--- config.mk ---
export PLATFORM = ihp-sg13g2
export DESIGN_NAME = conv_pool_writeback_flat
export DESIGN_NICKNAME = d
export VERILOG_FILES = /design/src/rtl/conv_pool_writeback_pkg.sv /design/src/rtl/conv_pool_writeback_if.sv /design/src/rtl/conv_pool_writeback_pool_max4_sat.sv /design/src/rtl/conv_pool_writeback.sv /design/src/flat_wrapper.sv
export SDC_FILE = /design/constraint.sdc
export NUM_CORES = 1
export LEC_CHECK = 0
export BUFFER_PORTS_ARGS = -buffer_cell sg13g2_buf_4
export CORE_ASPECT_RATIO = 0.9
export CORE_MARGIN = 24
export CORE_UTILIZATION = 47
export CTS_CLUSTER_DIAMETER = 100
export DETAILED_ROUTE_END_ITERATION = 10
export GPL_TIMING_DRIVEN = 0
export PLACE_DENSITY = 0.67
export SYNTH_ARGS = -nofsm -noshare
export SYNTH_HDL_FRONTEND = slang
export SYNTH_SLANG_ARGS = --single-unit
--- constraint.sdc ---
create_clock -name clk -period 4 [get_ports clk]
set_input_delay 0.8 -clock clk [delete_from_list [all_inputs] [get_ports clk]]
set_output_delay 0.8 -clock clk [all_outputs]
set_load 0.01 [all_outputs]
--- src/rtl/conv_pool_writeback_pkg.sv ---
// Shared widths, FSM encoding and error-flag bit positions for the pool/writeback stage.
// Build option POOL_RELU_EN (see pool_max4_sat) selects ReLU clamping of pooled words.
package conv_pool_writeback_pkg;

    localparam int unsigned ACC_W_DEF  = 20;
    localparam int unsigned OUT_W_DEF  = 16;
    localparam int unsigned ADDR_W_DEF = 12;
    localparam int unsigned SHIFT_DEF  = 4;
    localparam int unsigned N_LANES    = 4;

    // err_flags = {addr_wrap, partial_window, lane_overrun}
    localparam int unsigned ERR_W              = 3;
    localparam int unsigned ERR_LANE_OVERRUN   = 0;
    localparam int unsigned ERR_PARTIAL_WINDOW = 1;
    localparam int unsigned ERR_ADDR_WRAP      = 2;

    typedef enum logic [1:0] {
        ST_IDLE  = 2'd0,
        ST_RUN   = 2'd1,
        ST_FLUSH = 2'd2,
        ST_DONE  = 2'd3
    } pool_state_e;

endpackage

--- src/rtl/conv_pool_writeback_if.sv ---
// Accumulator-lane input bus and output-SRAM write bus of the pool/writeback stage.
// master = controller/SRAM side, slave = conv_pool_writeback.
interface conv_pool_writeback_if
    import conv_pool_writeback_pkg::*;
#(
    parameter int unsigned ACC_W  = ACC_W_DEF,
    parameter int unsigned OUT_W  = OUT_W_DEF,
    parameter int unsigned ADDR_W = ADDR_W_DEF
);

    logic [N_LANES-1:0]       acc_send;
    logic [N_LANES*ACC_W-1:0] acc_data;
    logic                     matrix_done_flag;
    logic                     mem_wr_en;
    logic [ADDR_W-1:0]        mem_wr_addr;
    logic [OUT_W-1:0]         mem_wr_data;

    modport master (
        output acc_send, acc_data, matrix_done_flag,
        input  mem_wr_en, mem_wr_addr, mem_wr_data
    );

    modport slave (
        input  acc_send, acc_data, matrix_done_flag,
        output mem_wr_en, mem_wr_addr, mem_wr_data
    );

endinterface

--- src/rtl/conv_pool_writeback_pool_max4_sat.sv ---
// Combinational 2x2 window max plus arithmetic shift and output clamp (pool_max4_sat).
// POOL_RELU_EN defined: lower clamp bound is 0 instead of the most negative output word.
module conv_pool_writeback_pool_max4_sat
    import conv_pool_writeback_pkg::*;
#(
    parameter int unsigned ACC_W = ACC_W_DEF,
    parameter int unsigned OUT_W = OUT_W_DEF,
    parameter int unsigned SHIFT = SHIFT_DEF
) (
    input  logic [N_LANES*ACC_W-1:0] lanes_i,
    output logic signed [ACC_W-1:0]  max_o,
    input  logic signed [ACC_W-1:0]  sat_in_i,
    output logic [OUT_W-1:0]         sat_o
);

    localparam logic signed [ACC_W-1:0] SAT_MAX = ACC_W'((64'd1 << (OUT_W - 1)) - 64'd1);
`ifdef POOL_RELU_EN
    localparam logic signed [ACC_W-1:0] SAT_LO = '0;
`else
    localparam logic signed [ACC_W-1:0] SAT_LO = ~SAT_MAX;
`endif

    logic signed [ACC_W-1:0] lane_c [N_LANES];
    logic signed [ACC_W-1:0] m01_c;
    logic signed [ACC_W-1:0] m23_c;
    logic signed [ACC_W-1:0] shifted_c;

    always_comb begin
        for (int i = 0; i < int'(N_LANES); i++) begin
            lane_c[i] = $signed(lanes_i[i*ACC_W +: ACC_W]);
        end
    end

    // Pairwise tree; ties pick either operand, which is value-identical.
    assign m01_c = (lane_c[0] > lane_c[1]) ? lane_c[0] : lane_c[1];
    assign m23_c = (lane_c[2] > lane_c[3]) ? lane_c[2] : lane_c[3];
    assign max_o = (m01_c > m23_c) ? m01_c : m23_c;

    assign shifted_c = sat_in_i >>> SHIFT;

    always_comb begin
        sat_o = OUT_W'(shifted_c);
        if (shifted_c > SAT_MAX) begin
            sat_o = OUT_W'(SAT_MAX);
        end else if (shifted_c < SAT_LO) begin
            sat_o = OUT_W'(SAT_LO);
        end
    end

endmodule

--- src/rtl/conv_pool_writeback.sv ---
// Pool/writeback stage: captures 4 accumulator lanes per 2x2 window, max-pools, scales and
// writes one word per window to the output SRAM. Build option: POOL_RELU_EN (ReLU clamp).
module conv_pool_writeback
    import conv_pool_writeback_pkg::*;
#(
    parameter int unsigned ACC_W  = ACC_W_DEF,
    parameter int unsigned OUT_W  = OUT_W_DEF,
    parameter int unsigned ADDR_W = ADDR_W_DEF,
    parameter int unsigned SHIFT  = SHIFT_DEF
) (
    input  logic                 clk,
    input  logic                 reset_b,
    input  logic                 reset_datapath_n,
    input  logic                 load_base,
    input  logic [ADDR_W-1:0]    out_base_addr,
    conv_pool_writeback_if.slave bus,
    output logic                 pool_busy,
    output logic                 pool_done,
    output logic [ERR_W-1:0]     err_flags
);

    pool_state_e             state_q, state_d;
    logic signed [ACC_W-1:0] cap_q [N_LANES];
    logic signed [ACC_W-1:0] cap_d [N_LANES];
    logic [N_LANES-1:0]      cap_vld_q, cap_vld_d;
    logic                    st1_vld_q, st1_vld_d;
    logic signed [ACC_W-1:0] st1_max_q, st1_max_d;
    logic                    wr_en_q, wr_en_d;
    logic [ADDR_W-1:0]       wr_addr_q, wr_addr_d;
    logic [OUT_W-1:0]        wr_data_q, wr_data_d;
    logic [ADDR_W-1:0]       wr_ptr_q, wr_ptr_d;
    logic                    busy_q, busy_d;
    logic                    done_q, done_d;
    logic [ERR_W-1:0]        err_q, err_d;

    logic [N_LANES*ACC_W-1:0] merged_c;
    logic [N_LANES-1:0]       hit_c;
    logic                     win_c;
    logic signed [ACC_W-1:0]  max_c;
    logic [OUT_W-1:0]         sat_c;

    // Lanes arriving this cycle override held captures, so a window can close on its last lane.
    always_comb begin
        merged_c = '0;
        for (int i = 0; i < int'(N_LANES); i++) begin
            merged_c[i*ACC_W +: ACC_W] = bus.acc_send[i] ? bus.acc_data[i*ACC_W +: ACC_W]
                                                         : cap_q[i];
        end
    end

    assign hit_c = cap_vld_q | bus.acc_send;
    assign win_c = &hit_c;

    conv_pool_writeback_pool_max4_sat #(
        .ACC_W (ACC_W),
        .OUT_W (OUT_W),
        .SHIFT (SHIFT)
    ) u_pool (
        .lanes_i  (merged_c),
        .max_o    (max_c),
        .sat_in_i (st1_max_q),
        .sat_o    (sat_c)
    );

    always_comb begin
        state_d   = state_q;
        cap_d     = cap_q;
        cap_vld_d = cap_vld_q;
        st1_vld_d = 1'b0;
        st1_max_d = st1_max_q;
        wr_en_d   = 1'b0;
        wr_addr_d = wr_addr_q;
        wr_data_d = wr_data_q;
        wr_ptr_d  = wr_ptr_q;
        err_d     = err_q;

        // Stage1 -> write stage runs in every state so FLUSH can drain the pipe.
        if (st1_vld_q) begin
            wr_en_d   = 1'b1;
            wr_addr_d = wr_ptr_q;
            wr_data_d = sat_c;
            wr_ptr_d  = wr_ptr_q + ADDR_W'(1);
            if (&wr_ptr_q) begin
                err_d[ERR_ADDR_WRAP] = 1'b1;
            end
        end

        case (state_q)
            ST_IDLE: begin
                if (load_base) begin
                    wr_ptr_d = out_base_addr;
                    state_d  = ST_RUN;
                end
            end
            ST_RUN: begin
                for (int i = 0; i < int'(N_LANES); i++) begin
                    if (bus.acc_send[i]) begin
                        cap_d[i] = $signed(bus.acc_data[i*ACC_W +: ACC_W]);
                    end
                end
                if ((bus.acc_send & cap_vld_q) != '0) begin
                    err_d[ERR_LANE_OVERRUN] = 1'b1;
                end
                if (win_c) begin
                    st1_vld_d = 1'b1;
                    st1_max_d = max_c;
                    cap_vld_d = '0;
                end else begin
                    cap_vld_d = hit_c;
                end
                // A window closing in the same cycle is kept; any leftover lanes are dropped.
                if (bus.matrix_done_flag) begin
                    if (!win_c && (hit_c != '0)) begin
                        err_d[ERR_PARTIAL_WINDOW] = 1'b1;
                    end
                    cap_vld_d = '0;
                    state_d   = ST_FLUSH;
                end
            end
            ST_FLUSH: begin
                if (!st1_vld_q && !wr_en_q) begin
                    state_d = ST_DONE;
                end
            end
            ST_DONE: begin
                state_d = ST_RUN;
            end
        endcase

        if (!reset_datapath_n) begin
            state_d   = ST_IDLE;
            cap_vld_d = '0;
            st1_vld_d = 1'b0;
            wr_en_d   = 1'b0;
            wr_ptr_d  = wr_ptr_q;
            err_d     = err_q;
        end

        busy_d = (state_d == ST_RUN) || (state_d == ST_FLUSH) || st1_vld_d || wr_en_d;
        done_d = (state_d == ST_DONE);
    end

    always_ff @(posedge clk or negedge reset_b) begin
        if (!reset_b) begin
            state_q   <= ST_IDLE;
            for (int i = 0; i < int'(N_LANES); i++) begin
                cap_q[i] <= '0;
            end
            cap_vld_q <= '0;
            st1_vld_q <= 1'b0;
            st1_max_q <= '0;
            wr_en_q   <= 1'b0;
            wr_addr_q <= '0;
            wr_data_q <= '0;
            wr_ptr_q  <= '0;
            busy_q    <= 1'b0;
            done_q    <= 1'b0;
            err_q     <= '0;
        end else begin
            state_q   <= state_d;
            for (int i = 0; i < int'(N_LANES); i++) begin
                cap_q[i] <= cap_d[i];
            end
            cap_vld_q <= cap_vld_d;
            st1_vld_q <= st1_vld_d;
            st1_max_q <= st1_max_d;
            wr_en_q   <= wr_en_d;
            wr_addr_q <= wr_addr_d;
            wr_data_q <= wr_data_d;
            wr_ptr_q  <= wr_ptr_d;
            busy_q    <= busy_d;
            done_q    <= done_d;
            err_q     <= err_d;
        end
    end

    assign bus.mem_wr_en   = wr_en_q;
    assign bus.mem_wr_addr = wr_addr_q;
    assign bus.mem_wr_data = wr_data_q;
    assign pool_busy       = busy_q;
    assign pool_done       = done_q;
    assign err_flags       = err_q;

endmodule

--- src/flat_wrapper.sv ---
// flat-port wrapper written by rule: the top's interface ports become plain ports
module conv_pool_writeback_flat import conv_pool_writeback_pkg::*;
#(
    parameter int unsigned ACC_W  = ACC_W_DEF,
    parameter int unsigned OUT_W  = OUT_W_DEF,
    parameter int unsigned ADDR_W = ADDR_W_DEF,
    parameter int unsigned SHIFT  = SHIFT_DEF
)
  (clk, reset_b, reset_datapath_n, load_base, out_base_addr, pool_busy, pool_done, err_flags, bus_acc_send, bus_acc_data, bus_matrix_done_flag, bus_mem_wr_en, bus_mem_wr_addr, bus_mem_wr_data);
  conv_pool_writeback_if #(.ACC_W(ACC_W), .OUT_W(OUT_W), .ADDR_W(ADDR_W)) bus_i ();
  input  logic clk;
  input  logic reset_b;
  input  logic reset_datapath_n;
  input  logic load_base;
  input  logic [ADDR_W-1:0] out_base_addr;
  output logic pool_busy;
  output logic pool_done;
  output logic [ERR_W-1:0] err_flags;
  input wire logic [$bits(bus_i.acc_send)-1:0] bus_acc_send;
  input wire logic [$bits(bus_i.acc_data)-1:0] bus_acc_data;
  input wire logic [$bits(bus_i.matrix_done_flag)-1:0] bus_matrix_done_flag;
  output wire logic [$bits(bus_i.mem_wr_en)-1:0] bus_mem_wr_en;
  output wire logic [$bits(bus_i.mem_wr_addr)-1:0] bus_mem_wr_addr;
  output wire logic [$bits(bus_i.mem_wr_data)-1:0] bus_mem_wr_data;
  assign bus_i.acc_send = bus_acc_send;
  assign bus_i.acc_data = bus_acc_data;
  assign bus_i.matrix_done_flag = bus_matrix_done_flag;
  assign bus_mem_wr_en = bus_i.mem_wr_en;
  assign bus_mem_wr_addr = bus_i.mem_wr_addr;
  assign bus_mem_wr_data = bus_i.mem_wr_data;
  conv_pool_writeback #(.ACC_W(ACC_W), .OUT_W(OUT_W), .ADDR_W(ADDR_W), .SHIFT(SHIFT)) u_core (.clk(clk), .reset_b(reset_b), .reset_datapath_n(reset_datapath_n), .load_base(load_base), .out_base_addr(out_base_addr), .bus(bus_i), .pool_busy(pool_busy), .pool_done(pool_done), .err_flags(err_flags));
endmodule
==> flow_summary_export.csv, run 1 <==
group,metric,value,unit
floorplanning,num_rows,50,
clocking,cts_root_buf,"buf_8",
status,violations,"fanout limit",
logic_synthesis,synth.cell_area,19620,um2
worst_setup_path,cp_max_fo,8,
route,wl,50660,um
logic_synthesis,yosysMostFrequentCell,"mux2_1",
worst_setup_path,critPathTopFamily,"buffers and inverters",
timing,fin_skew,0.01687,ns
clocking,cts_num_sinks,149,
logic_synthesis,yosysWarningCount,1,
grt,antenna_found_initial,0,
worst_setup_path,cp-start-kind,"input pin",
floorplanning,die-area,63690,um2
flow_run,max_cap_violations,0,
placement,hpwlAfterDp,40070,um
pwr,p_per_area,304.7,nW/um2
route,ant_nets,0,
worst_setup_path,critPathRequiredTime,4.23,ns
timing,finalSetupViolCount,0,
logic_synthesis,synth_top_area_frac,0.3721,
worst_setup_path,crit_arrival,4.13,ns
worst_hold_path,hp-class,"flop to flop",
grt,grt_pass1_wl,75000,um
floorplanning,io_pins,135,
timing,holdWs,0.2821,ns
timing,finalHoldViolations,0,
timing,drv_slew,0,
route,vias_per_cell,6.866,
placement,portBuffers,130,
status,outcome,"finished, violations left",
placement,dp.cells,1440,
floorplanning,die_h,241.8,um
timing,period_minus_slack,3.900,ns
route,routedWlPerCell,33.24,um
placement,postPlaceCellArea,22200,um2
cells_and_area,final_net_count,1616,
timing,drv_fanout,1,
worst_setup_path,path_class,"input pin to flop",
pwr,leakage,1.218,uW
cells_and_area,syn_to_final_growth,23.12,%
route,drtIter0Drc,734,
logic_synthesis,synthTopCellsByArea,"dfrbpq_1 37%, mux2_1 14%, o21ai_1 5.5%, a221oi_1 4.4%, nand2_1 3.2%",
floorplanning,dieWidth,263.4,um
logic_synthesis,avgSynthCellArea,16.16,um2
floorplanning,core_area,40640,um2
clocking,cts_tree,"built",
floorplanning,nWellTaps,0,
pwr,ir_worst_vdd,5.223,mV
logic_synthesis,synth_cell_types,39,
cells_and_area,final_area,24160,um2
logic_synthesis,synth-main-ff-cell,"dfrbpq_1",
logic_synthesis,synth_top_area_cell,"dfrbpq_1",
logic_synthesis,synthCells,1214,
clocking,h-tree-depth,5,
route,drc_errors,0,
clocking,cts_hold_buf,0,
logic_synthesis,synth_seq_cells,149,
clocking,cts_buffers,49,
worst_setup_path,cpPeakStageDelay,0.30,ns
worst_setup_path,path_buf_inv,12,
grt,grt_usage,0.1027,
clocking,clk_path_buf_depth,3,
cells_and_area,num_antenna_cells,0,
placement,gp_congestion,0.5263,
timing,timing.fmax,256.4,MHz
grt,grt_pass1_vias,10460,
cells_and_area,fin_cells,1524,
floorplanning,initial_core_util,0.4827,
grt,grt_max_degree,17,
logic_synthesis,seq_area_frac_synth,0.3721,
clocking,path_clk_slew,0.03,ns
grt,overflow,0,
route,vias,10460,
timing,finalCritPeriodShare,0.9750,
cells_and_area,drive_above_1_share,0.2093,
worst_setup_path,cpMaxStageDelayCell,"a221oi_1",
route,drt_pass1_iterations,5,
clocking,clk_latency,0.38,ns
timing,worst_slew_margin_rel,0.8115,
timing,tightest_slew,0.4726,ns
logic_synthesis,synth_nets,1315,
logic_synthesis,synth_commonest_cells,"152 x mux2_1, 149 x dfrbpq_1, 120 x o21ai_1, 86 x nand2_1, 66 x nor2_1",
cells_and_area,fin_util,0.5943,
worst_setup_path,crit_path_end_kind,"flop",
==> tightest hold or removal path: stages, from the launching register on <==
cell and delay [ns]:
dfrbpq_1 0.17, nand2_1 0.04, o21ai_1 0.04
==> final cells by class <==
class	instances	area (um2)
plain buffers	119	1579
clock buffers	49	1504
clock inverters	11	59.88
fillers	2144	16490
inverters	32	176.0
multi-input cells	914	10630
flip-flops and latches	149	7299
repair buffers	250	2910
==> repair_timing <==
item	4_1_cts	5_1_grt
pin swaps	6	18
gates resized for setup	20	29
setup buffers	9	15
setup endpoints to repair	15	15
==> logic make-up (layout without fill, tap and decap cells) <==
kind of cell           after synthesis  after routing  share of synthesized area
buffers and inverters              151            461                    0.08943
AND/OR/NAND/NOR                    438            438                     0.2111
AO/OA/AOI/OAI                      279            279                     0.1510
multiplexers                       161            161                     0.1497
XOR/XNOR                            36             36                    0.02664
flip-flops                         149            149                     0.3721
==> per-layer routing <==
layer | wire length (um) | up-vias | track usage
Metal5 | 207 | - | 0
Metal1 | - | 5104 | -
Metal3 | 24020 | 428 | 0.1780
Metal2 | 24050 | 4908 | 0.2367
Metal4 | 2384 | 24 | 0.001977
==> path summary, 6_finish.rpt <==
kind | to | slack, ns | cells past startpoint | from
min in group asynchronous | u_core.cap_q[76] | 1.03 | 3 | reset_b
max in group asynchronous | u_core.st1_max_q[4] | 2.23 | 6 | reset_b
hold reg to reg | u_core.st1_max_q[19] | 0.28 | 2 | u_core.st1_max_q[19]
setup / recovery | u_core.st1_max_q[13] | 0.10 | 26 | bus_acc_send[3]
hold / removal | u_core.st1_max_q[19] | 0.28 | 2 | u_core.st1_max_q[19]
setup reg to reg | u_core.st1_max_q[13] | 0.55 | 24 | u_core.cap_q[9]
==> metrics by stage <==
step	power [uW]	worst slack [ns]	TNS, ns
floorplan	4684	0.6492	0
global placement	5384	0.05219	0
detailed placement	5495	-1.204	-16.55
CTS	7288	0.01753	0
global route	7696	-0.03128	-0.1148
finish	7361	0.1001	0
==> cell usage in the layout, fill, tap and decap left out, drive strengths merged, types with 21 or more instances in the layout <==
cell type / synthesis / final
a22oi: 21 / 21
mux2: 161 / 161
xnor2: 23 / 23
nand2: 87 / 87
nor2: 69 / 69
nand2b: 37 / 37
o21ai: 120 / 120
or4: 26 / 26
inv: 32 / 43
buf: 119 / 418
a221oi: 60 / 60
nor3: 22 / 22
nor4: 28 / 28
nand3: 32 / 32
dfrbpq: 149 / 149
nor2b: 65 / 65
a21oi: 67 / 67
==> power breakdown <==
group          switching [uW]  total [uW]  internal, uW
registers                 184        2860          2680
clock network             570        1770          1190
logic                    1400        2740          1330
==> registers in the layout, indices dropped and copies added, names as in the netlist <==
signal	flops
u_core.cap_q	80
u_core.bus.mem_wr_data	16
u_core.st1_max_q	16
u_core.bus.mem_wr_addr	12
u_core.wr_ptr_q	12
u_core.cap_vld_q	4
u_core.err_flags	3
u_core.state_q	2
u_core.bus.mem_wr_en	1
u_core.pool_busy	1
u_core.pool_done	1
u_core.st1_vld_q	1
No activity file was read; power rests on OpenSTA's default activity.
==> run 2: changes to the inputs <==
- ABC_AREA: default -> 1
- CORE_UTILIZATION: 47 -> 59
- PLACE_DENSITY: 0.67 -> 0.83
- SETUP_SLACK_MARGIN: default -> 0.02
==> flow_summary_export.csv, run 2 <==
group,metric,value,unit
logic_synthesis,synth_cell_types,38,
floorplanning,nWellTaps,0,
cells_and_area,num_antenna_cells,0,
floorplanning,dieWidth,227.2,um
cells_and_area,final_area,21420,um2
grt,grt_pass1_vias,9254,
clocking,clk_path_buf_depth,3,
clocking,h-tree-depth,5,
worst_setup_path,cp_max_fo,8,
pwr,p_seq_frac,0.439,
floorplanning,num_rows,42,
worst_hold_path,hp-class,"flop to flop",
worst_setup_path,cp-start-kind,"input pin",
pwr,p_int,4716,uW
placement,postPlaceCellArea,19550,um2
clocking,path_clk_slew,0.02,ns
route,vias_per_cell,6.110,
route,drtIter0Drc,555,
timing,finalSetupViolCount,0,
timing,fin_skew,0.02300,ns
worst_setup_path,cpPeakStageDelay,0.18,ns
timing,fin_setup_tns,0,ns
clocking,cts_tree,"built",
cells_and_area,syn_to_final_growth,25.64,%
logic_synthesis,synthTopCellsByArea,"dfrbpq_1 43%, nand2_1 9.8%, nor2_1 7.7%, a21oi_1 6.8%, o21ai_1 4.5%",
worst_setup_path,path_class,"input pin to flop",
pwr,power_switching,1774,uW
timing,finalCritPeriodShare,0.9844,
logic_synthesis,seq_area_frac_synth,0.4283,
logic_synthesis,yosysMostFrequentCell,"nand2_1",
route,drc_errors,0,
worst_setup_path,critPathRequiredTime,4.24,ns
floorplanning,core_area,28420,um2
grt,grt_max_degree,17,
logic_synthesis,avgSynthCellArea,13.48,um2
cells_and_area,layout_common_cells,"230 x nand2_1, 182 x nor2_1, 149 x dfrbpq_1, 147 x buf_4, 142 x inv_1",
timing,finalHoldViolations,0,
placement,dp_slack,-1.166,ns
worst_setup_path,crit_path_end_kind,"flop",
timing,drv_fanout,1,
pwr,power_frac_comb,0.294,
route,ant_nets,0,
pwr,ir_worst_vdd,8.283,mV
cells_and_area,drive_above_1_share,0.1882,
logic_synthesis,synth_seq_cells,149,
placement,hpwlAfterDp,32550,um
pwr,p_clk_frac,0.267,
clocking,cts_hold_buf,0,
logic_synthesis,synth_top_area_frac,0.4283,
floorplanning,io_pins,135,
pwr,p_per_area,303.1,nW/um2
grt,grt_usage,0.1133,
logic_synthesis,synth_nets,1365,
timing,fin_ws,0.06229,ns
route,vias,9513,
pwr,swShare,0.2733,
logic_synthesis,synth_commonest_cells,"230 x nand2_1, 182 x nor2_1, 149 x dfrbpq_1, 134 x inv_1, 128 x a21oi_1",
timing,period_minus_slack,3.938,ns
floorplanning,die_h,209.2,um
cells_and_area,largest_reg_flops,80,
timing,drv_slew,0,
logic_synthesis,synth_top_area_cell,"dfrbpq_1",
logic_synthesis,synth-main-ff-cell,"dfrbpq_1",
cells_and_area,fin_util,0.7534,
timing,timing.fmax,254.0,MHz
route,drt_pass1_iterations,5,
clocking,cts_buffers,49,
grt,antenna_found_initial,0,
cells_and_area,layout_commonest_cell,"nand2_1",
pwr,leakage,0.6138,uW
grt,grt_pass1_wl,62700,um
route,routedWlPerCell,26.32,um
cells_and_area,top_register,"u_core.cap_q",
clocking,cts_num_sinks,149,
route,wl,40990,um
logic_synthesis,yosysWarningCount,1,
clocking,cts_root_buf,"buf_8",
status,violations,"fanout limit",
worst_setup_path,crit_arrival,4.18,ns
timing,worst_slew_margin_rel,0.8807,
status,outcome,"finished, violations left",
logic_synthesis,synth.cell_area,17040,um2
flow_run,max_cap_violations,0,
grt,overflow,0,
clocking,clk_latency,0.38,ns
worst_setup_path,cpMaxStageDelayCell,"nand4_1",
placement,gp_congestion,0.5255,
timing,tightest_slew,0.2993,ns
placement,portBuffers,130,
logic_synthesis,synthCells,1264,
floorplanning,initial_core_util,0.5996,
worst_setup_path,path_common_cell,"buf_4",
floorplanning,die-area,47530,um2
cells_and_area,final_net_count,1649,
-- run 2: power by group through the flow --
stage | logic [uW] | registers [uW] | clock network [uW]
6_report | 1910 | 2850 | 1740
3_5_place_dp | 1790 | 2860 | 0
2_1_floorplan | 1180 | 2830 | 0
3_3_place_gp | 1690 | 2850 | 0
4_1_cts | 1850 | 2850 | 1740
5_1_grt | 2090 | 2890 | 1810
-- run 2: stage by stage --
stage               hold slack, ns  instances  power [uW]
floorplan                   0.2710       1264        4008
global placement            0.2761       1394        4532
detailed placement          0.2783       1479        4656
CTS                         0.2850       1547        6432
global route                0.2953       1557        6794
finish                      0.2886       1557        6491
-- run 2: area by class of cell --
class | instances | area, um2
Buffer | 63 | 978.0
Clock buffer | 49 | 1504
Clock inverter | 11 | 59.88
Fill cell | 1270 | 7009
Inverter | 137 | 771.1
Multi-Input combinational cell | 915 | 8049
Sequential cell | 149 | 7299
Timing Repair Buffer | 233 | 2754
-- run 2: timing repair --
action / 4_1_cts / 5_1_grt
resized for setup: 20 / 23
endpoints found under the setup margin: 15 / 15
pin swaps: 6 / 15
setup buffers: 8 / 10
-- run 2: kinds of logic after synthesis --
kind of cell / Yosys count / share of synthesized area
and+or+nand+nor: 657 / 0.3167
muxes: 18 / 0.01916
DFF: 149 / 0.4283
xor gates and xnor gates: 6 / 0.005110
AOI/OAI and AO/OA: 234 / 0.1285
buffers and inverters: 200 / 0.1023
-- run 2: metal layers --
metal	wire, um	GRT usage	vias up
Metal4	2108	0.001362	8
Metal5	54	0	-
Metal1	-	-	4749
Metal3	18670	0.1877	395
Metal2	20150	0.2720	4361
-- run 2: path summary, 6_finish.rpt --
kind / start / to / slack (ns) / cells after the start
setup / recovery: bus_acc_send[0] / u_core.st1_max_q[6] / 0.06 / 33
hold / removal: u_core.err_flags[2] / u_core.err_flags[2] / 0.29 / 1
setup reg to reg: u_core.cap_q[45] / u_core.st1_max_q[6] / 0.69 / 35
hold reg to reg: u_core.err_flags[2] / u_core.err_flags[2] / 0.29 / 1
max in group asynchronous: reset_b / u_core.cap_q[21] / 2.39 / 5
min in group asynchronous: reset_b / u_core.state_q[0] / 1.00 / 3
-- run 2: critical path: cells and delay by family --
| kind | cells | cell delay (ns) |
|---|---|---|
| compound gates | 2 | 0.23 |
| xor+xnor | 1 | 0.14 |
| buf+inv | 18 | 1.77 |
| simple gates | 12 | 1.25 |
==> run 3: changes to the inputs <==
- CAP_MARGIN: default -> 40
- PLACE_DENSITY: 0.83 -> 0.86
==> flow_summary_export.csv, run 3 (synthesized netlist as in run 2, its figures left out) <==
group,metric,value,unit
status,outcome,"finished, violations left",
status,violations,"fanout limit",
clocking,cts_hold_buf,0,
floorplanning,die_h,209.2,um
worst_setup_path,cpPeakStageDelay,0.20,ns
worst_setup_path,path_class,"input pin to flop",
route,ant_nets,0,
cells_and_area,largest_reg_flops,80,
pwr,ir_worst_vdd,16.12,mV
timing,finalHoldViolations,0,
cells_and_area,layout_common_cells,"230 x nand2_1, 182 x nor2_1, 149 x dfrbpq_1, 145 x inv_1, 144 x buf_4",
clocking,clk_latency,0.37,ns
cells_and_area,num_antenna_cells,0,
worst_hold_path,holdPathStages,1,
route,drtIter0Drc,665,
worst_setup_path,r2r-start,"u_core.cap_q[45]",
timing,tightest_slew,0.3446,ns
clocking,h-tree-depth,5,
route,vias_per_cell,6.189,
timing,period_minus_slack,3.814,ns
route,drc_errors,0,
clocking,path_clk_slew,0.03,ns
placement,portBuffers,130,
worst_hold_path,min_to,"u_core.err_flags[0]",
timing,drv_slew,0,
floorplanning,dieWidth,227.2,um
grt,grt_pass1_vias,9368,
pwr,totalPowerFinal,6535,uW
timing,fin_skew,0.006914,ns
grt,grt_max_degree,17,
timing,drv_fanout,1,
floorplanning,core_area,28420,um2
pwr,leakage,0.6191,uW
clocking,cts_root_buf,"buf_8",
worst_setup_path,cp-start-kind,"input pin",
timing,finalCritPeriodShare,0.9534,
cells_and_area,final_area,21420,um2
floorplanning,io_pins,135,
placement,dp.cells,1478,
grt,grt_pass1_wl,64220,um
placement,gp_congestion,0.5209,
grt,grt_usage,0.1155,
pwr,p_per_area,305.1,nW/um2
cells_and_area,fillers,1232,
timing,timing.fmax,262.2,MHz
worst_hold_path,min_from,"u_core.err_flags[0]",
cells_and_area,final_net_count,1653,
cells_and_area,drive_above_1_share,0.1826,
clocking,cts_num_sinks,149,
placement,postPlaceCellArea,19540,um2
cells_and_area,regArea,7299,um2
floorplanning,die-area,47530,um2
route,vias,9661,
route,wl,42110,um
floorplanning,initial_core_util,0.5996,
cells_and_area,top_register,"u_core.cap_q",
clocking,cts_buffers,49,
worst_setup_path,crit_arrival,4.06,ns
cells_and_area,layout_commonest_cell,"nand2_1",
timing,holdWs,0.2907,ns
worst_setup_path,cp_max_fo,8,
cells_and_area,fin_cells,1561,
route,routedWlPerCell,26.97,um
flow_run,max_cap_violations,0,
worst_setup_path,r2r_end,"u_core.st1_max_q[7]",
cells_and_area,multi_input_area,8036,um2
clocking,cts_tree,"built",
grt,antenna_found_initial,0,
floorplanning,num_rows,42,
route,drt_pass1_iterations,5,
worst_setup_path,cpMaxStageDelayCell,"nand4_1",
clocking,clk_path_buf_depth,3,
floorplanning,nWellTaps,0,
worst_setup_path,crit_start,"bus_acc_send[0]",
worst_hold_path,hp-class,"flop to flop",
worst_setup_path,ff2ff_setup_slack,0.79,ns
timing,finalSetupViolCount,0,
cells_and_area,syn_to_final_growth,25.68,%
worst_setup_path,critPathRequiredTime,4.25,ns
grt,overflow,0,
worst_setup_path,r2r_cells,36,
placement,hpwlAfterDp,32610,um
timing,worst_slew_margin_rel,0.8626,
worst_setup_path,crit_path_end_kind,"flop",
## run 3: cell count changes in the layout (fill, tap and decap cells not counted), moves of 2 or more
cell / change
a21oi_2: -3
nand2b_2: -2
nand2b_1: +2
inv_2: -3
inv_1: +3
buf_1: +6
buf_4: -3
a21oi_1: +3
## run 3: power by group
group	internal [uW]	total, uW	switching (uW)
combinational	860	1950	1090
clock	1190	1740	542
sequential	2670	2850	181
## run 3: through the flow
stage,TNS (ns),utilization,setup WS (ns)
2_1_floorplan,0,-,0.8602
3_3_place_gp,0,0.6660,0.4184
3_5_place_dp,-14.58,0.6875,-1.140
4_1_cts,0,0.7458,0.02367
5_1_grt,-0.01595,0.7536,-0.01559
6_report,0,0.7536,0.1863
## run 3: critical path, delay by kind of cell
kind	cells	cell delay (ns)
xor+xnor	1	0.14
compound gates	1	0.18
buf+inv	17	1.54
simple gates	19	1.40
## run 3: layer usage
metal | routed length (um) | up-vias | GRT usage
Metal2 | 20880 | 4420 | 0.2853
Metal5 | 46 | - | 0
Metal1 | - | 4753 | -
Metal4 | 2829 | 4 | 0.003087
Metal3 | 18350 | 484 | 0.1837
## run 3: timing repair
item	in CTS	in global routing
endpoints found under the setup margin	15	15
setup buffers	7	16
pin swaps	4	16
gates resized for setup	15	21
endpoints found under the hold margin	0	0
gates cloned	0	0
## run 3: worst max-delay path by stage
stage / to / slack (ns)
after floorplan: u_core.st1_max_q[10] / 0.86
after global placement: u_core.st1_max_q[9] / 0.42
after detailed placement: u_core.st1_max_q[6] / -1.14
after CTS: u_core.st1_max_q[5] / 0.02
after global routing: u_core.st1_max_q[4] / -0.02
final: u_core.st1_max_q[7] / 0.19
## run 3: cell type report
class | instances | share of cell area
flip-flops and latches | 149 | 0.3408
clock buffers | 49 | 0.07022
repair buffers | 237 | 0.1297
multi-input cells | 915 | 0.3751
inverters | 137 | 0.03574
plain buffers | 63 | 0.04565
clock inverters | 11 | 0.002795
